<file path="config.mk">
export PLATFORM = ihp-sg13g2
export DESIGN_NAME = mole_controller
export DESIGN_NICKNAME = d
export VERILOG_FILES = /design/src/rtl/mole_pkg.sv /design/src/rtl/lfsr16.sv /design/src/rtl/mole_controller.sv
export SDC_FILE = /design/constraint.sdc
export NUM_CORES = 1
export LEC_CHECK = 0
export BUFFER_PORTS_ARGS = -buffer_cell sg13g2_buf_2
export CORE_MARGIN = 30
export CORE_UTILIZATION = 35
export CTS_CLUSTER_SIZE = 6
export DETAILED_ROUTE_END_ITERATION = 12
export PLACE_DENSITY_LB_ADDON = 0.15
export SYNTH_ARGS = -nofsm -noshare
export SYNTH_HDL_FRONTEND = slang
export SYNTH_HIERARCHICAL = 1
export SYNTH_SLANG_ARGS = --single-unit
</file>
<file path="constraint.sdc">
create_clock -name clk -period 1.5 [get_ports clk]
set_input_delay 0.075 -clock clk [delete_from_list [all_inputs] [get_ports clk]]
set_output_delay 0.075 -clock clk [all_outputs]
set_load 0.01 [all_outputs]
</file>
<file path="src/rtl/mole_pkg.sv">
// mole_pkg: shared types and constants for the mole responder.
// Holds the round state enum, LFSR constants, score limits and the
// saturating score / LFSR step helpers used by mole_controller and lfsr16.
package mole_pkg;

  typedef enum logic [1:0] {
    ST_IDLE = 2'd0,
    ST_UP   = 2'd1,
    ST_DONE = 2'd2
  } mole_state_e;

  localparam logic [15:0] LFSR_TAPS      = 16'hB400;
  localparam logic [15:0] LFSR_SEED      = 16'hACE1;
  localparam logic [11:0] PENALTY_POINTS = 12'd50;
  localparam logic [11:0] SCORE_MAX      = 12'd4095;
  localparam int          REACTION_W     = 13;

  // One right-shift step of the Galois LFSR; taps fold in when bit 0 falls out.
  function automatic logic [15:0] lfsr_step(input logic [15:0] v);
    logic [15:0] nxt;
    nxt = {1'b0, v[15:1]};
    if (v[0]) begin
      nxt = nxt ^ LFSR_TAPS;
    end else begin
      nxt = nxt;
    end
    return nxt;
  endfunction

  // Score plus points, clamped at SCORE_MAX.
  function automatic logic [11:0] score_add(input logic [11:0] s, input logic [11:0] pts);
    logic [12:0] sum;
    sum = {1'b0, s} + {1'b0, pts};
    if (sum > {1'b0, SCORE_MAX}) begin
      return SCORE_MAX;
    end else begin
      return sum[11:0];
    end
  endfunction

  // Score minus points, clamped at zero.
  function automatic logic [11:0] score_sub(input logic [11:0] s, input logic [11:0] pts);
    if (s < pts) begin
      return 12'd0;
    end else begin
      return s - pts;
    end
  endfunction

endpackage

</file>
<file path="src/rtl/lfsr16.sv">
// lfsr16: free-running 16-bit Galois LFSR used to pick the mole position.
// Reloads its seed on reset and steps every clock otherwise.
module lfsr16
  import mole_pkg::*;
(
  input  logic        clk,
  input  logic        reset,
  output logic [15:0] value
);

  logic [15:0] lfsr_r;

  // Seed on reset, otherwise advance one step per clock.
  always_ff @(posedge clk) begin
    if (reset) begin
      lfsr_r <= LFSR_SEED;
    end else begin
      lfsr_r <= lfsr_step(lfsr_r);
    end
  end

  assign value = lfsr_r;

endmodule

</file>
<file path="src/rtl/mole_controller.sv">
// mole_controller: raises one pseudo-random mole per FSM request, times the
// player's reaction in milliseconds, pulses mole_complete at round end and
// keeps a saturating 12-bit score.
// Optional feature: define MOLE_PENALTY_EN to make a wrong button press end
// the round as a miss and deduct PENALTY_POINTS; undefined, wrong presses are
// ignored.
module mole_controller
  import mole_pkg::*;
#(
  parameter int CLKS_PER_MS = 50000,
  parameter int MAX_MS      = 5000,
  parameter int NUM_MOLES   = 8,
  parameter int POINTS_HIT  = 100
) (
  input  logic                  clk,
  input  logic                  reset,
  input  logic                  play_flag,
  input  logic                  new_mole,
  input  logic [NUM_MOLES-1:0]  hit,
  output logic [NUM_MOLES-1:0]  mole_leds,
  output logic                  mole_complete,
  output logic                  hit_valid,
  output logic [REACTION_W-1:0] reaction_ms,
  output logic [11:0]           score
);

  localparam int POS_W = $clog2(NUM_MOLES);
  localparam int CYC_W = (CLKS_PER_MS > 1) ? $clog2(CLKS_PER_MS) : 1;
  localparam logic [CYC_W-1:0]      CYC_LAST    = CYC_W'(CLKS_PER_MS - 1);
  localparam logic [REACTION_W-1:0] MS_LIMIT    = REACTION_W'(MAX_MS);
  localparam logic [11:0]           HIT_PTS     = 12'(POINTS_HIT);
  localparam logic [NUM_MOLES-1:0]  ONE_HOT_LSB = {{(NUM_MOLES-1){1'b0}}, 1'b1};

`ifdef MOLE_PENALTY_EN
  localparam logic PENALTY_EN = 1'b1;
`else
  localparam logic PENALTY_EN = 1'b0;
`endif

  mole_state_e state_r, state_next_s;

  logic [15:0]           lfsr_value_s;
  logic                  lfsr_unused_s;
  logic [POS_W-1:0]      pos_raw_s, pos_s, prev_pos_r;
  logic [NUM_MOLES-1:0]  hit_q_r, rise_s;
  logic                  good_edge_s, bad_edge_s;
  logic                  start_s, hit_evt_s, pen_evt_s, miss_evt_s;
  logic [CYC_W-1:0]      cyc_cnt_r;
  logic [REACTION_W-1:0] ms_cnt_r;

  logic [NUM_MOLES-1:0]  mole_leds_r;
  logic                  mole_complete_r, hit_valid_r;
  logic [REACTION_W-1:0] reaction_ms_r;
  logic [11:0]           score_r;

  lfsr16 u_lfsr (
    .clk   (clk),
    .reset (reset),
    .value (lfsr_value_s)
  );

  // Only the low bits choose the position; the upper bits just keep mixing.
  assign lfsr_unused_s = ^lfsr_value_s[15:POS_W];
  assign pos_raw_s     = lfsr_value_s[POS_W-1:0];
  // Avoid repeating the previous mole; NUM_MOLES is a power of two so the
  // increment wraps naturally.
  assign pos_s = (pos_raw_s == prev_pos_r) ? (pos_raw_s + POS_W'(1'b1)) : pos_raw_s;

  assign rise_s      = hit & ~hit_q_r;
  assign good_edge_s = |(rise_s & mole_leds_r);
  assign bad_edge_s  = |(rise_s & ~mole_leds_r);

  // Round state register.
  always_ff @(posedge clk) begin
    if (reset) begin
      state_r <= ST_IDLE;
    end else begin
      state_r <= state_next_s;
    end
  end

  // Next-state and round-outcome decode; a correct press beats penalty and timeout.
  always_comb begin
    state_next_s = state_r;
    start_s      = 1'b0;
    hit_evt_s    = 1'b0;
    pen_evt_s    = 1'b0;
    miss_evt_s   = 1'b0;
    if (!play_flag) begin
      state_next_s = ST_IDLE;
    end else begin
      case (state_r)
        ST_IDLE: begin
          if (new_mole) begin
            state_next_s = ST_UP;
            start_s      = 1'b1;
          end else begin
            state_next_s = ST_IDLE;
          end
        end
        ST_UP: begin
          if (good_edge_s) begin
            hit_evt_s    = 1'b1;
            state_next_s = ST_DONE;
          end else if (PENALTY_EN && bad_edge_s) begin
            pen_evt_s    = 1'b1;
            state_next_s = ST_DONE;
          end else if (ms_cnt_r >= MS_LIMIT) begin
            miss_evt_s   = 1'b1;
            state_next_s = ST_DONE;
          end else begin
            state_next_s = ST_UP;
          end
        end
        ST_DONE: begin
          state_next_s = ST_IDLE;
        end
        default: begin
          state_next_s = ST_IDLE;
        end
      endcase
    end
  end

  // Button history, LEDs, timers and round results.
  always_ff @(posedge clk) begin
    if (reset) begin
      hit_q_r         <= {NUM_MOLES{1'b0}};
      prev_pos_r      <= {POS_W{1'b0}};
      mole_leds_r     <= {NUM_MOLES{1'b0}};
      cyc_cnt_r       <= {CYC_W{1'b0}};
      ms_cnt_r        <= {REACTION_W{1'b0}};
      mole_complete_r <= 1'b0;
      hit_valid_r     <= 1'b0;
      reaction_ms_r   <= {REACTION_W{1'b0}};
      score_r         <= 12'd0;
    end else begin
      hit_q_r         <= hit;
      mole_complete_r <= hit_evt_s | pen_evt_s | miss_evt_s;

      if (start_s) begin
        mole_leds_r <= ONE_HOT_LSB << pos_s;
        prev_pos_r  <= pos_s;
        cyc_cnt_r   <= {CYC_W{1'b0}};
        ms_cnt_r    <= {REACTION_W{1'b0}};
      end else if (state_r == ST_UP && state_next_s == ST_UP) begin
        if (cyc_cnt_r == CYC_LAST) begin
          cyc_cnt_r <= {CYC_W{1'b0}};
          ms_cnt_r  <= ms_cnt_r + {{(REACTION_W-1){1'b0}}, 1'b1};
        end else begin
          cyc_cnt_r <= cyc_cnt_r + {{(CYC_W-1){1'b0}}, 1'b1};
        end
      end else begin
        mole_leds_r <= {NUM_MOLES{1'b0}};
        cyc_cnt_r   <= {CYC_W{1'b0}};
        ms_cnt_r    <= {REACTION_W{1'b0}};
      end

      if (hit_evt_s) begin
        hit_valid_r   <= 1'b1;
        reaction_ms_r <= ms_cnt_r;
        score_r       <= score_add(score_r, HIT_PTS);
      end else if (pen_evt_s) begin
        hit_valid_r   <= 1'b0;
        reaction_ms_r <= ms_cnt_r;
        score_r       <= score_sub(score_r, PENALTY_POINTS);
      end else if (miss_evt_s) begin
        hit_valid_r   <= 1'b0;
        reaction_ms_r <= MS_LIMIT;
      end else begin
        hit_valid_r   <= hit_valid_r;
      end
    end
  end

  assign mole_leds     = mole_leds_r;
  assign mole_complete = mole_complete_r;
  assign hit_valid     = hit_valid_r;
  assign reaction_ms   = reaction_ms_r;
  assign score         = score_r;

endmodule

</file>
<file path="ihp-sg13g2_excerpts/config.mk">
# Excerpt of ihp-sg13g2/config.mk
# The design's config.mk overrides what is set with ?=.
export DONT_USE_CELLS += \
sg13g2_lgcp_1 \
sg13g2_sighold \
sg13g2_slgcp_1 \
sg13g2_dfrbp_2
export CORE_MARGIN ?= 17.5
export PLACE_DENSITY ?= 0.65
export MIN_ROUTING_LAYER    ?= Metal2
export MAX_ROUTING_LAYER    ?= Metal5
</file>
<file path="ihp-sg13g2_excerpts/tech.lef">
# Excerpt of ihp-sg13g2/lef/sg13g2_tech.lef
LAYER Metal1
  TYPE ROUTING ;
  DIRECTION HORIZONTAL ;
  PITCH 0.42 ;
  WIDTH 0.16 ;
END Metal1
LAYER Metal2
  TYPE ROUTING ;
  DIRECTION VERTICAL ;
  PITCH 0.48 ;
  WIDTH 0.20 ;
END Metal2
LAYER Metal3
  TYPE ROUTING ;
  DIRECTION HORIZONTAL ;
  PITCH 0.42 ;
  WIDTH 0.20 ;
END Metal3
LAYER Metal4
  TYPE ROUTING ;
  DIRECTION VERTICAL ;
  PITCH 0.48 ;
  WIDTH 0.20 ;
END Metal4
LAYER Metal5
  TYPE ROUTING ;
  DIRECTION HORIZONTAL ;
  PITCH 0.42 ;
  WIDTH 0.20 ;
END Metal5
# Excerpt of ihp-sg13g2/lef/sg13g2_stdcell.lef
SITE CoreSite
  CLASS CORE ;
  SIZE 0.48 BY 3.78 ;
END CoreSite
</file>
<file path="ihp-sg13g2_excerpts/setRC.tcl">
# Excerpt of ihp-sg13g2/setRC.tcl
# Resistance in kohm and capacitance in pF, per um of wire. Final timing uses extracted values instead.
set_layer_rc -layer Metal2 -resistance 2.53519E-03 -capacitance 1.69121E-04
set_layer_rc -layer Metal3 -resistance 1.54329E-03 -capacitance 1.82832E-04
set_layer_rc -layer Metal4 -resistance 6.31424E-04 -capacitance 1.66454E-04
set_layer_rc -layer Metal5 -resistance 6.84051E-04 -capacitance 8.57431E-05
set_wire_rc -signal -resistance 2.07259E-03 -capacitance 1.73072E-04
set_wire_rc -clock -resistance 2.48603E-03 -capacitance 1.44812E-04
</file>
<file path="ihp-sg13g2_excerpts/cells.lib">
/* An excerpt, not the whole library; the values are those that the flow read. It holds, for a
   selection of cell families, the type with the most instances after synthesis of run 1. It also
   covers part of the worst setup path after synthesis of run 1. Delay tables are given for some
   arcs of that path. Further tables are examples, with their first few index points only. Other
   cells, attributes and tables are omitted. */
/* ihp-sg13g2/lib/sg13g2_stdcell_typ_1p20V_25C.lib */
library (sg13g2_stdcell_typ_1p20V_25C) {
  delay_model : table_lookup;
  capacitive_load_unit (1,pf);
  leakage_power_unit : "1pW";
  time_unit : "1ns";
  voltage_unit : "1V";
  nom_temperature : 25;
  nom_voltage : 1.2;
  operating_conditions (sg13g2_stdcell_typ_1p20V_25C) {
    process : 1;
    temperature : 25;
    voltage : 1.2;
  }
  power_lut_template (POWER_7x7ds1) {
    variable_1 : input_transition_time;
    variable_2 : total_output_net_capacitance;
  }
  lu_table_template (TIMING_DELAY_7x7ds1) {
    variable_1 : input_net_transition;
    variable_2 : total_output_net_capacitance;
  }
  power_lut_template (passive_POWER_7x1ds1) {
    variable_1 : input_transition_time;
  }
  cell (sg13g2_dfrbpq_1) {
    area : 48.9888;
    cell_leakage_power : 510.516;
    pin (Q) {
      direction : "output";
      function : "IQ";
      max_capacitance : 0.3;
      timing () {
        related_pin : "CLK";
        timing_sense : non_unate;
        timing_type : rising_edge;
        cell_fall (TIMING_DELAY_7x7ds1) {
          index_1 ("0.0186, 0.0966, 0.174, 0.3294, 0.6408, 1.263, 2.5074");
          index_2 ("0.001, 0.0234, 0.039, 0.0648, 0.108, 0.18, 0.3");
          values ( \
            "0.154285, 0.209118, 0.243731, 0.300859, 0.396453, 0.555453, 0.820278", \
            "0.191894, 0.246853, 0.281603, 0.338701, 0.434144, 0.593605, 0.857955", \
            "0.217177, 0.272107, 0.306819, 0.363899, 0.459339, 0.618299, 0.883161", \
            "0.253708, 0.308658, 0.343414, 0.400468, 0.495945, 0.654813, 0.919667", \
            "0.304544, 0.359502, 0.394272, 0.451322, 0.546755, 0.705678, 0.97054", \
            "0.373717, 0.428682, 0.463415, 0.520528, 0.615938, 0.774976, 1.03977", \
            "0.460282, 0.51517, 0.549932, 0.607023, 0.702482, 0.861511, 1.12629" \
          );
        }
      }
    }
    pin (CLK) {
      direction : "input";
      capacitance : 0.00276968;
      internal_power () {
        rise_power (passive_POWER_7x1ds1) {
          index_1 ("0.0186, 0.0966, 0.174");
          values ( \
            "0.0110468, 0.0106605, 0.0106869" \
          );
        }
      }
    }
    pin (D) {
      direction : "input";
      capacitance : 0.00141962;
    }
    pin (RESET_B) {
      direction : "input";
      capacitance : 0.00508666;
    }
    ff (IQ,IQN) {
      clear : "RESET_B'";
      clocked_on : "CLK";
      next_state : "D";
    }
  }
  cell (sg13g2_nand2_1) {
    area : 7.2576;
    cell_leakage_power : 81.2456;
    pin (Y) {
      direction : "output";
      function : "!(A*B)";
      max_capacitance : 0.3;
      internal_power () {
        related_pin : "B";
        rise_power (POWER_7x7ds1) {
          index_1 ("0.0186, 0.0966, 0.174");
          index_2 ("0.001, 0.0234");
          values ( \
            "0.00191815, 0.00206323", \
            "0.00176814, 0.00192937", \
            "0.00188254, 0.00186873" \
          );
        }
      }
    }
    pin (A) {
      direction : "input";
      capacitance : 0.00288593;
    }
    pin (B) {
      direction : "input";
      capacitance : 0.00297812;
    }
  }
  cell (sg13g2_nor2_1) {
    area : 7.2576;
    cell_leakage_power : 82.9235;
    pin (Y) {
      direction : "output";
      function : "!(A+B)";
      max_capacitance : 0.3;
    }
    pin (A) {
      direction : "input";
      capacitance : 0.00304068;
    }
    pin (B) {
      direction : "input";
      capacitance : 0.00291906;
    }
  }
  cell (sg13g2_nor4_2) {
    area : 21.7728;
    pin (Y) {
      direction : "output";
      function : "!(A+B+C+D)";
      max_capacitance : 0.6;
      timing () {
        related_pin : "A";
        timing_sense : negative_unate;
        timing_type : combinational;
        cell_rise (TIMING_DELAY_7x7ds1) {
          index_1 ("0.0186, 0.0966, 0.174, 0.3294, 0.6408, 1.263, 2.5074");
          index_2 ("0.001, 0.0468, 0.078, 0.1296, 0.216, 0.36, 0.6");
          values ( \
            "0.111204, 0.386114, 0.570494, 0.875226, 1.38517, 2.23498, 3.65122", \
            "0.13666, 0.41212, 0.597162, 0.9026, 1.41326, 2.26325, 3.67965", \
            "0.153314, 0.431654, 0.616906, 0.92241, 1.43355, 2.28362, 3.69974", \
            "0.175937, 0.465974, 0.651832, 0.95763, 1.47227, 2.31937, 3.73643", \
            "0.202236, 0.523651, 0.715443, 1.02435, 1.53574, 2.3867, 3.80406", \
            "0.226634, 0.61119, 0.819002, 1.14323, 1.66535, 2.51877, 3.93516", \
            "0.251214, 0.738489, 0.981652, 1.3404, 1.89618, 2.77534, 4.20275" \
          );
        }
      }
    }
    pin (A) {
      direction : "input";
      capacitance : 0.00575888;
    }
    pin (B) {
      direction : "input";
      capacitance : 0.00571716;
    }
    pin (C) {
      direction : "input";
      capacitance : 0.00567206;
    }
    pin (D) {
      direction : "input";
      capacitance : 0.00553397;
    }
  }
}
</file>
## Use of the excerpt's cells after synthesis of run 1

Instances and area:

| library cell | number | total area (um^2) |
|---|---|---|
| dfrbpq_1 | 91 | 4458.0 |
| nand2_1 | 36 | 261.3 |
| nor2_1 | 34 | 246.8 |
| nor4_2 | 3 | 65.3 |
| other types (31) | 262 | 2761.5 |
| total | 426 | 7792.8 |

## Worst setup path after synthesis of run 1, arc by arc

No wires, ideal clock.

- Path type: register -> register
- Launch clock arrival: 0.0000 ns

Arcs:

| library cell | arc | transitions | input transition (ns) | load capacitance (pF) | cell delay (ns) | arrival at the output (ns) |
|---|---|---|---|---|---|---|
| dfrbpq_1 | CLK->Q | rise->fall | 0.0000 | 0.0223 | 0.1975 | 0.1975 |
| nor4_2 | A->Y | fall->rise | 0.0756 | 0.0059 | 0.1593 | 0.3568 |
| o21ai_1 | A1->Y | rise->fall | 0.1153 | 0.0135 | 0.1368 | 0.4936 |
| nor4_2 | C->Y | fall->rise | 0.1045 | 0.0303 | 0.2949 | 0.7885 |
| nand3_1 | C->Y | rise->fall | 0.3133 | 0.0036 | 0.1401 | 0.9287 |
| buf_4 | A->X | fall->fall | 0.0811 | 0.0352 | 0.1164 | 1.0451 |
| buf_16 | A->X | fall->fall | 0.0429 | 0.0581 | 0.0849 | 1.1300 |
| nor2_2 | A->Y | fall->rise | 0.0275 | 0.0014 | 0.0433 | 1.1732 |

- Data arrival time: 1.1732 ns
- Data required time: 1.3799 ns
- Setup slack: 0.2066 ns

==> results of run 1 <==
[logic make-up (layout without fill, tap and decap cells)]
logic type,Yosys count,after routing,synth area share
AND/OR/NAND/NOR,201,201,0.246
flip-flops,91,91,0.572
AO/OA/AOI/OAI,61,61,0.0813
buffers and inverters,40,132,0.0407
XOR/XNOR,31,31,0.0577
other,2,91,0.00186
[state kept, by name (all words and copies together) (netlist names)]
register and flops:
hit_valid 1, prev_pos_r 3, state_r 2, cyc_cnt_r 16, ms_cnt_r 13, score 11, u_lfsr/value 16, reaction_ms 13
mole_leds 8, hit_q_r 8
[power breakdown]
part	total, mW	switching, mW	internal (mW)
Combinational	0.154	0.0859	0.0678
Sequential	3.33	0.0134	3.32
Clock	2.35	0.742	1.61
[synthesized netlist by cell type, types with 3 or more instances]
library cell and n:
xnor2_1 13, and3_1 3, nand2b_1 9, nor2_2 10
nor4_2 3, buf_1 16, nor3_1 10, a221oi_1 14
a21oi_1 17, nor4_1 5, inv_1 20, and2_1 3
or2_1 6, nor2b_1 17, nand4_1 21, dfrbpq_1 91
and4_1 4, nand3_1 15, nand3b_1 10, o21ai_1 29
nand2_1 36, or2_2 8, nor2_1 34, xor2_1 18
[cells in the final DEF (no fill, tap or decap), types with 10 or more instances in the layout]
cell type	n
tiehi	91
xnor2_1	13
nand3_1	15
nor2_1	34
nand2_1	36
inv_1	25
xor2_1	18
a21oi_1	17
o21ai_1	29
nand4_1	21
a221oi_1	14
nor3_1	10
nor2_2	10
buf_16	16
nor2b_1	17
buf_2	50
buf_1	31
dfrbpq_1	91
nand3b_1	10
[metrics by stage]
stage / util / std cells / instance area, sq um / setup WS [ps] / hold WS, ps
after CTS: 0.448 / 606 / 9820 / 69.2 / 90.2
after floorplan: - / 515 / 8440 / 207 / 165
after global routing: 0.448 / 607 / 9830 / 10.6 / 94.7
final: 0.448 / 607 / 9830 / 149 / 92.8
after global placement: 0.406 / 575 / 8900 / 114 / 238
after detailed placement: 0.406 / 575 / 8900 / 107 / 239
[final cells by class]
type / count / area (sq um) / share of cell area
clock inverters: 5 / 27.2 / 0.00277
tie cells: 91 / 660 / 0.0672
multi-input cells: 293 / 3000 / 0.305
clock buffers: 17 / 749 / 0.0762
repair buffers: 90 / 826 / 0.0840
inverters: 20 / 109 / 0.0111
flip-flops and latches: 91 / 4460 / 0.453
[worst max-delay path, stage by stage (launching register included)]
cell,delay (ps)
dfrbpq_1,220
or2_1,130
nor4_1,240
buf_1,210
buf_1,140
nand4_1,140
xnor2_1,120
nor2_1,50
[per-layer routing]
| metal | track usage | up-vias | share of wire |
|---|---|---|---|
| Metal1 | - | 1807 | - |
| Metal2 | 0.109 | 1451 | 0.55 |
| Metal3 | 0.0696 | 18 | 0.44 |
| Metal4 | 0 | 0 | 0.0066 |
| Metal5 | 0 | - | 0 |
[worst paths after layout]
| check | endpoint | start |
|---|---|---|
| setup / recovery | ms_cnt_r[9]$_SDFFE_PP0P_ | cyc_cnt_r[4]$_SDFF_PP0_ |
| hold reg to reg | u_lfsr/value[9]$_SDFF_PP0_ | u_lfsr/value[10]$_SDFF_PP1_ |
| hold / removal | state_r[1]$_SDFF_PP0_ | play_flag |
| setup reg to reg | ms_cnt_r[9]$_SDFFE_PP0P_ | cyc_cnt_r[4]$_SDFF_PP0_ |
[timing repair]
action	CTS	global route
resized for setup	0	1
setup buffers	0	1
hold buffers	9	0
setup endpoints to repair	0	14
hold endpoints to repair	12	0
==> run_results.csv, run 1 <==
group,metric,value,unit
finish,nets,616,
global_route,antenna_found_initial,0,
global_route,grt_pass1_wl,21.8,mm
clock_network,cts_buffers,17,
placement,port_buffers,46,
floorplan,tap_cells,0,
worst_setup_path,worstSetupStartpointType,"register",
routing,drt_iter0_markers,116,
global_route,grt_pass1_vias,3440,
timing,fin_worst_skew,11.1,ps
run_status,violations,"max-fanout violations",
timing,relSlewSlack,0.870,
routing,drt_pass1_iterations,4,
finish,area_delta_synth_final,26.2,%
yosys,synth-seq-cells,91,
timing,hold_violations,0,
yosys,synth_cell_types,35,
worst_setup_path,ff2ff_setup_slack,150,ps
finish,diodes,0,
timing,drv_fanout,1,
yosys,synth_top_cell_by_area,"dfrbpq_1",
clock_network,htree_levels,4,
finish,drive_above_1_share,0.153,
worst_setup_path,crit_type,"register to register",
timing,fin_tns_setup,0,ps
clock_network,clock_path_buffers,2,
yosys,synthesis.instances,426,
yosys,yosys_warnings,4,
yosys,synth_seq_area_share,0.572,
global_route,grt-ovfl-total,0,
power,total_power,5.84,mW
power,p_leak,799,nW
routing,vias_per_cell,5.40,
floorplan,start_util,0.355,
yosys,synthTopCellsByArea,"dfrbpq_1 57%, o21ai_1 3.4%, nand2_1 3.4%, xor2_1 3.4%, nor2_1 3.2%",
global_route,grtUsageTotal,0.0437,
routing,post_drt_wl_per_cell,22.5,microns
routing,drt_wl_total,13.7,mm
floorplan,core_area,21900,sq um
timing,setup_viol,0,
hold_path,hold_path_class,"primary input to register",
run,cap_viol_max_count,0,
run_status,status,"finished, violations left",
hold_path,whs_path_depth,4,
floorplan,die_h,209,microns
yosys,ys.flop_type,"dfrbpq_1",
timing,worstMarginPinSlew,327,ps
floorplan,ioPinCount,47,
worst_setup_path,path_max_fanout,8,
routing,drc,0,
routing,wl_metal2,7.51,mm
worst_setup_path,cp-end-kind,"register",
worst_setup_path,arrival,1530,ps
timing,rsz0062_at_grt,"false",
timing,min_period,1350,ps
clock_network,clkTransAtPathRegs,30,ps
timing,fin_crit_sh,0.900,
timing,drv_slew,0,
clock_network,cts_tree,"done",
power,p_per_area,594,nW/um^2
placement,place_congestion,0.516,
worst_setup_path,cp.required,1680,ps
floorplan,rows,39,
clock_network,clock_sinks,91,
routing,route.metal3.wl,6.06,mm
routing,wl_metal4,90,microns
worst_setup_path,r2r_cells,7,
routing,ant_nets,0,
placement,hpwl,10.7,mm
clock_network,cts_root_buffer,"buf_8",
finish,nFillCells,1357,
yosys,synth_area,7790,sq um
power,ir_drop,8960,uV
timing,timing.fmax,740,MHz
floorplan,dieArea,43800,sq um
routing,vias,3276,
yosys,avgSynthCellArea,18.3,sq um
clock_network,insertion_delay,300,ps
yosys,synth_top_cell_area_share,0.572,
global_route,grt_max_degree,17,
floorplan,fp.dieW,209,microns
(Power assumes the default switching activity.)
==> run 2, diff against run 1 <==
--- a/config.mk
+++ b/config.mk
@@ -7,11 +7,10 @@
 export LEC_CHECK = 0
 export BUFFER_PORTS_ARGS = -buffer_cell sg13g2_buf_2
 export CORE_MARGIN = 30
-export CORE_UTILIZATION = 35
+export CORE_UTILIZATION = 44
 export CTS_CLUSTER_SIZE = 6
 export DETAILED_ROUTE_END_ITERATION = 12
 export PLACE_DENSITY_LB_ADDON = 0.15
 export SYNTH_ARGS = -nofsm -noshare
 export SYNTH_HDL_FRONTEND = slang
-export SYNTH_HIERARCHICAL = 1
 export SYNTH_SLANG_ARGS = --single-unit
==> run 2 against run 1 <==
Compared with the run above: the flow still finishes with violations (max-fanout violations); largest power group unchanged; register-to-register slack about the same; synthesized cell count decreased by 1.2%; critical path type unchanged; die area is 16% lower; utilization increased by 11 points; critical endpoint is now ms_cnt_r[12]$_SDFFE_PP0P_.
==> run_results.csv, run 2 <==
group,metric,value,unit
yosys,synth_cell_types,27,
finish,multi_input_comb_area,2880,sq um
routing,post_drt_wl_per_cell,21.1,microns
worst_setup_path,cp.required,1710,ps
placement,hpwl,9.85,mm
finish,area_delta_synth_final,22.5,%
hold_path,hold_path_class,"primary input to register",
routing,drt_iter0_markers,130,
timing,rsz0062_at_grt,"false",
global_route,antenna_found_initial,0,
floorplan,start_util,0.452,
yosys,synth_seq_area_share,0.586,
routing,drt_pass1_iterations,4,
finish,drive_above_1_share,0.110,
floorplan,die_h,191,microns
clock_network,insertion_delay,340,ps
placement,dp_slack,143,ps
finish,post-route-util,0.553,
yosys,synth_top_cell_by_area,"dfrbpq_1",
timing,worst_slack,141,ps
yosys,ys.flop_type,"dfrbpq_1",
timing,drv_slew,0,
yosys,synth.most_common_cell,"dfrbpq_1",
global_route,grtUsageTotal,0.0484,
floorplan,ioPinCount,47,
worst_setup_path,path_max_fanout,6,
placement,postPlaceCellArea,8750,sq um
finish,instances_no_fill,600,
finish,diodes,0,
worst_setup_path,worstSetupStartpointType,"register",
timing,timing.fmax,736,MHz
worst_setup_path,arrival,1570,ps
timing,fin_worst_skew,6.00,ps
routing,wl_metal4,169,microns
timing,setup_viol,0,
placement,place_inst,569,
clock_network,cts_buffers,17,
timing,relSlewSlack,0.887,
yosys,yosys_warnings,1,
floorplan,rows,34,
clock_network,clkTransAtPathRegs,40,ps
routing,vias_per_cell,5.37,
global_route,grt_pass1_wl,20.2,mm
finish,fin_area,9320,sq um
routing,vias,3222,
yosys,ys_top_cells_by_count,"91 x dfrbpq_1, 41 x nor2_1, 37 x nand2_1, 29 x o21ai_1, 24 x a21oi_1",
yosys,synthTopCellsByArea,"dfrbpq_1 59%, nor2_1 3.9%, xnor2_1 3.8%, nand2_1 3.5%, o21ai_1 3.5%",
yosys,synth_top_cell_area_share,0.586,
routing,ant_nets,0,
finish,nets,609,
run_status,violations,"max-fanout violations",
floorplan,core_area,16800,sq um
yosys,synth-seq-cells,91,
placement,port_buffers,46,
clock_network,htree_levels,4,
routing,drc,0,
routing,route.metal3.wl,5.34,mm
finish,nFillCells,934,
power,ir_drop,5860,uV
run,cap_viol_max_count,0,
worst_setup_path,slowest_delay,270,ps
clock_network,clock_path_buffers,2,
finish,seq_area,4460,sq um
placement,place_congestion,0.478,
floorplan,tap_cells,0,
worst_setup_path,slowest_stage,"nor4_1",
global_route,grt_pass1_vias,3287,
worst_setup_path,cp_cell_sequence,"and4_1 > nand4_1 > buf_1 > nor4_1 > a21oi_1 > nor2_1",
floorplan,fp.dieW,191,microns
power,p_per_area,525,nW/um^2
worst_setup_path,cp-end-kind,"register",
clock_network,cts_setup_buffers,0,
timing,min_period,1360,ps
yosys,synth_area,7610,sq um
worst_setup_path,cpLargestDelayFamily,"simple AND/OR/NAND/NOR gates",
clock_network,cts_tree,"done",
yosys,synthesis.instances,421,
global_route,grt-ovfl-total,0,
timing,fin_crit_sh,0.906,
yosys,avgSynthCellArea,18.1,sq um
timing,drv_fanout,1,
timing,hold_violations,0,
run_status,status,"finished, violations left",
floorplan,dieArea,36700,sq um
routing,drt_wl_total,12.6,mm
clock_network,clock_sinks,91,
timing,fin_tns_setup,0,ps
worst_setup_path,crit_type,"register to register",
routing,wl_metal2,7.13,mm
clock_network,cts_root_buffer,"buf_4",
timing,worstMarginPinSlew,284,ps
finish,final_cell_mix,"91 x dfrbpq_1, 91 x tiehi, 48 x buf_2",
worst_setup_path,critical_path_buf_inv_count,1,
power,p_leak,512,nW
global_route,grt_max_degree,17,
[run 2: changes by cell type in the layout (fill, tap and decap cells not counted), sizes merged, moves of 4 or more]
cell / delta
xor2: -8
a21oi: +7
nand4: -7
xnor2: +7
a221oi: -4
buf: -4
nor2b: +4
[run 2: stage by stage]
step	power (mW)	hold WS [ps]
floorplan	3.47	165
global placement	3.51	237
detailed placement	3.51	236
CTS	4.95	65.2
global route	5.05	76.6
finish	4.90	81.6
[run 2: kinds of logic (layout without fill, tap and decap cells)]
kind of cell,after synthesis,count (layout),share of synthesized area
mux,1,1,0.00239
other cells,1,91,0.000954
simple gates,196,196,0.237
xor+xnor,30,30,0.0573
compound gates,63,63,0.0823
buf+inv,39,128,0.0341
flops,91,91,0.586
[run 2: report_power, final]
group / internal [mW] / switching, mW / total, mW
sequential: 3.32 / 0.0136 / 3.33
combinational: 0.0672 / 0.0927 / 0.160
clock: 0.814 / 0.590 / 1.40
total: 4.20 / 0.696 / 4.90
[run 2: cell type report]
class | instances | area share
clock buffer | 17 | 0.0420
clock inverter | 5 | 0.00292
inverter | 20 | 0.0117
multi-input combinational | 290 | 0.309
sequential | 91 | 0.478
tie | 91 | 0.0709
timing repair buffer | 86 | 0.0851
[run 2: timing repair]
action | in CTS | in global routing
endpoints found under the hold margin | 11 | 0
hold buffers | 9 | 0
resized for setup | 0 | 0
endpoints found under the setup margin | 0 | 0
[run 2: path summary, 6_finish.rpt]
| kind | slack, ps | cells past startpoint | to | startpoint |
|---|---|---|---|---|
| min | 80 | 4 | state_r[0]$_SDFF_PP0_ | new_mole |
| max reg2reg | 140 | 6 | ms_cnt_r[12]$_SDFFE_PP0P_ | cyc_cnt_r[0]$_SDFF_PP0_ |
| max | 140 | 6 | ms_cnt_r[12]$_SDFFE_PP0P_ | cyc_cnt_r[0]$_SDFF_PP0_ |
| min reg2reg | 260 | 1 | u_lfsr.value[4]$_SDFF_PP0_ | u_lfsr.value[5]$_SDFF_PP1_ |
[run 2: worst reg2reg max path, delay by kind of cell (launching register included)]
family | cells | stage delay [ps]
AND/OR/NAND/NOR | 4 | 730
buffers and inverters | 1 | 150
AO/OA/AOI/OAI | 1 | 130
flip-flops | 1 | 240
[run 2: metal layers]
metal	share of wire	GRT usage	up-vias
Metal2	0.56	0.123	1389
Metal1	-	-	1782
Metal3	0.42	0.0756	51
Metal4	0.013	0	0
Metal5	0	0	-
==> run 3, diff against run 2 <==
--- a/config.mk
+++ b/config.mk
@@ -5,7 +5,9 @@
 export SDC_FILE = /design/constraint.sdc
 export NUM_CORES = 1
 export LEC_CHECK = 0
+export ABC_AREA = 1
 export BUFFER_PORTS_ARGS = -buffer_cell sg13g2_buf_2
+export CORE_ASPECT_RATIO = 1.4
 export CORE_MARGIN = 30
 export CORE_UTILIZATION = 44
 export CTS_CLUSTER_SIZE = 6
==> run 3 against run 2 <==
Compared with the run above: utilization is 3.2 points higher; via count fell by 2.9%; the run still ends with max-fanout violations unresolved; register-to-register slack got worse by 60 ps; global-route usage rose by 0.067 points; area after synthesis shrank 4.6%; clock power up 66%; die area decreased by 2.5%; final area is 2.6% higher; final cell count grew 2.8%; synthesized cell count rose by 0.24%; largest cell class unchanged.
==> run_results.csv, run 3 <==
group,metric,value,unit
run_status,status,"finished, violations left",
routing,drt_iter0_markers,152,
routing,drt_wl_total,12.6,mm
yosys,synth-simple-area-share,0.224,
run,cap_viol_max_count,0,
placement,dp_slack,2.10,ps
routing,vias_per_cell,5.07,
global_route,grt_pass1_wl,19.6,mm
run_status,violations,"max-fanout violations",
floorplan,core_area,16300,sq um
yosys,synth.most_common_cell,"dfrbpq_1",
worst_setup_path,cp_common_cell,"nor3_2",
global_route,grt_max_degree,17,
power,p_per_area,608,nW/um^2
worst_setup_path,cp-end-kind,"register",
yosys,synth_comb_area_leader,"simple AND/OR/NAND/NOR gates",
hold_path,hold_end,"state_r[1]$_SDFF_PP0_",
yosys,synthTopCellsByArea,"dfrbpq_1 61%, nor2_1 5.9%, inv_1 4.3%, nor3_1 3.9%, a21oi_1 2.9%",
timing,relSlewSlack,0.909,
routing,drc,0,
floorplan,die_h,212,microns
yosys,synth_cell_types,27,
yosys,synth_mux_area_frac,0,
floorplan,rows,40,
timing,timing.fmax,704,MHz
global_route,antenna_found_initial,0,
routing,post_drt_wl_per_cell,20.4,microns
timing,drv_fanout,1,
timing,fin_crit_sh,0.946,
worst_setup_path,arrival,1600,ps
finish,instances_no_fill,617,
timing,drv_slew,0,
yosys,ys.flop_type,"dfrbpq_1",
global_route,grt_pass1_vias,3179,
yosys,avgSynthCellArea,17.2,sq um
placement,hpwl,9.74,mm
finish,final_cell_mix,"91 x tiehi, 88 x dfrbpq_1, 58 x inv_1, 58 x nor2_1, 49 x buf_2",
yosys,ys_top_cells_by_count,"91 x dfrbpq_1, 59 x nor2_1, 57 x inv_1, 31 x nor3_1, 28 x nand2_1",
clock_network,clock_sinks,91,
worst_setup_path,path_max_fanout,5,
hold_path,whs_path_depth,5,
finish,area_delta_synth_final,31.8,%
yosys,synthesis.instances,422,
timing,fin_worst_skew,4.62,ps
timing,rsz0062_at_grt,"true",
hold_path,hold_path_class,"primary input to register",
global_route,grt-ovfl-total,0,
yosys,synthXorXnorAreaFrac,0.0260,
placement,port_buffers,46,
floorplan,fp.dieW,169,microns
clock_network,cts_root_buffer,"buf_8",
clock_network,cts_tree,"done",
routing,vias,3130,
hold_path,holdCritStartpoint,"play_flag",
clock_network,clkTransAtPathRegs,30,ps
timing,fin_tns_setup,0,ps
clock_network,cts_buffers,17,
clock_network,htree_levels,4,
worst_setup_path,crit_type,"register to register",
timing,min_period,1420,ps
floorplan,ioPinCount,47,
timing,worst_slack,80.3,ps
worst_setup_path,ff2ff_setup_slack,80,ps
clock_network,clock_path_buffers,2,
finish,drive_above_1_share,0.157,
timing,setup_viol,0,
worst_setup_path,worstSetupStartpointType,"register",
global_route,grtUsageTotal,0.0490,
finish,final_common_cell,"tiehi",
power,p_leak,477,nW
finish,nets,626,
power,ir_drop,5590,uV
yosys,synth_area,7260,sq um
clock_network,insertion_delay,300,ps
worst_setup_path,cpLargestDelayFamily,"simple AND/OR/NAND/NOR gates",
placement,place_inst,573,
worst_setup_path,cp.required,1680,ps
worst_setup_path,critical_path_buf_inv_count,1,
yosys,synth_top_cell_area_share,0.614,
yosys,synth_compound_area_frac,0.0794,
finish,fin_area,9570,sq um
routing,ant_nets,0,
worst_setup_path,cp_cell_sequence,"inv_2 > nor3_2 > nand4_1 > nor3_2 > nand4_1 > nor3_2 > nand2_2 > nand2b_2 > nor2b_2",
yosys,yosys_warnings,1,
worst_setup_path,slowest_delay,200,ps
placement,place_congestion,0.531,
placement,postPlaceCellArea,8450,sq um
yosys,synth_top_cell_by_area,"dfrbpq_1",
routing,drt_pass1_iterations,4,
yosys,synth_seq_area_share,0.614,
timing,worstMarginPinSlew,229,ps
floorplan,start_util,0.445,
worst_setup_path,slowest_stage,"dfrbpq_1",
power,total_power,5.82,mW
yosys,synth-seq-cells,91,
worst_setup_path,timing.rr.end,"cyc_cnt_r[15]$_SDFF_PP0_",
floorplan,tap_cells,0,
worst_setup_path,r2r_cells,9,
worst_setup_path,r2r-start,"cyc_cnt_r[2]$_SDFF_PP0_",
finish,diodes,0,
floorplan,dieArea,35700,sq um
timing,hold_violations,0,
## run 3: cell types whose count changed after synthesis, moves of 9 or more
cell     change
nor3_1      +21
nor2_1      +18
xnor2_1      -9
a22oi_1      +9
or2_1       -12
inv_1       +37
nand2_1      -9
## run 3: how the worst max path moves through the flow
| stage | start | to | slack, ps | cells after the start |
|---|---|---|---|---|
| floorplan | cyc_cnt_r[0]$_SDFF_PP0_ | cyc_cnt_r[15]$_SDFF_PP0_ | 180 | 9 |
| global placement | cyc_cnt_r[0]$_SDFF_PP0_ | ms_cnt_r[10]$_SDFFE_PP0P_ | 10 | 12 |
| detailed placement | cyc_cnt_r[0]$_SDFF_PP0_ | ms_cnt_r[10]$_SDFFE_PP0P_ | 2 | 12 |
| CTS | cyc_cnt_r[0]$_SDFF_PP0_ | cyc_cnt_r[15]$_SDFF_PP0_ | 20 | 9 |
| global route | cyc_cnt_r[2]$_SDFF_PP0_ | cyc_cnt_r[15]$_SDFF_PP0_ | -70 | 9 |
| finish | cyc_cnt_r[2]$_SDFF_PP0_ | cyc_cnt_r[15]$_SDFF_PP0_ | 80 | 9 |
## run 3: final cells by class
type	count	area [sq um]
clock buffers	17	749
clock inverters	5	27.2
fillers	867	6760
inverters	57	318
multi-input cells	260	2450
flip-flops and latches	91	4460
tie cells	91	660
repair buffers	96	896
## run 3: power by group
group	switching (mW)	internal (mW)	total, mW
logic	0.0951	0.0609	0.156
clock network	0.723	1.60	2.33
registers	0.0132	3.32	3.34
total	0.831	4.99	5.82
## run 3: metal layers
layer / routed length, microns / share of wire / track usage
Metal4: 239 / 0.019 / 0
Metal2: 6860 / 0.55 / 0.120
Metal3: 5470 / 0.44 / 0.0803
Metal5: 0 / 0 / 0
## run 3: metrics by stage
stage / hold WS, ps / utilization
CTS: 127 / 0.575
finish: 114 / 0.586
floorplan: 165 / -
detailed placement: 238 / 0.518
global placement: 238 / 0.518
global route: 133 / 0.586
## run 3: cells by family (layout without fill, tap and decap cells)
family | Yosys count | count (layout)
AO/OA/AOI/OAI | 59 | 59
flip-flops | 91 | 91
other | 1 | 91
XOR/XNOR | 13 | 13
AND/OR/NAND/NOR | 188 | 188
buffers and inverters | 70 | 175
## run 3: worst min-delay path, cell delays in order
cell and delay, ps:
buf_2 60, inv_1 30, nor3_1 60, nand2_2 90, nor2_1 50
## run 3: repair_timing
action,4_1_cts,5_1_grt
pin swaps,2,8
endpoints found under the setup margin,2,43
endpoints found under the hold margin,11,0
cloned,0,0
resized for setup,0,22
hold buffers,9,0
setup buffers,2,12
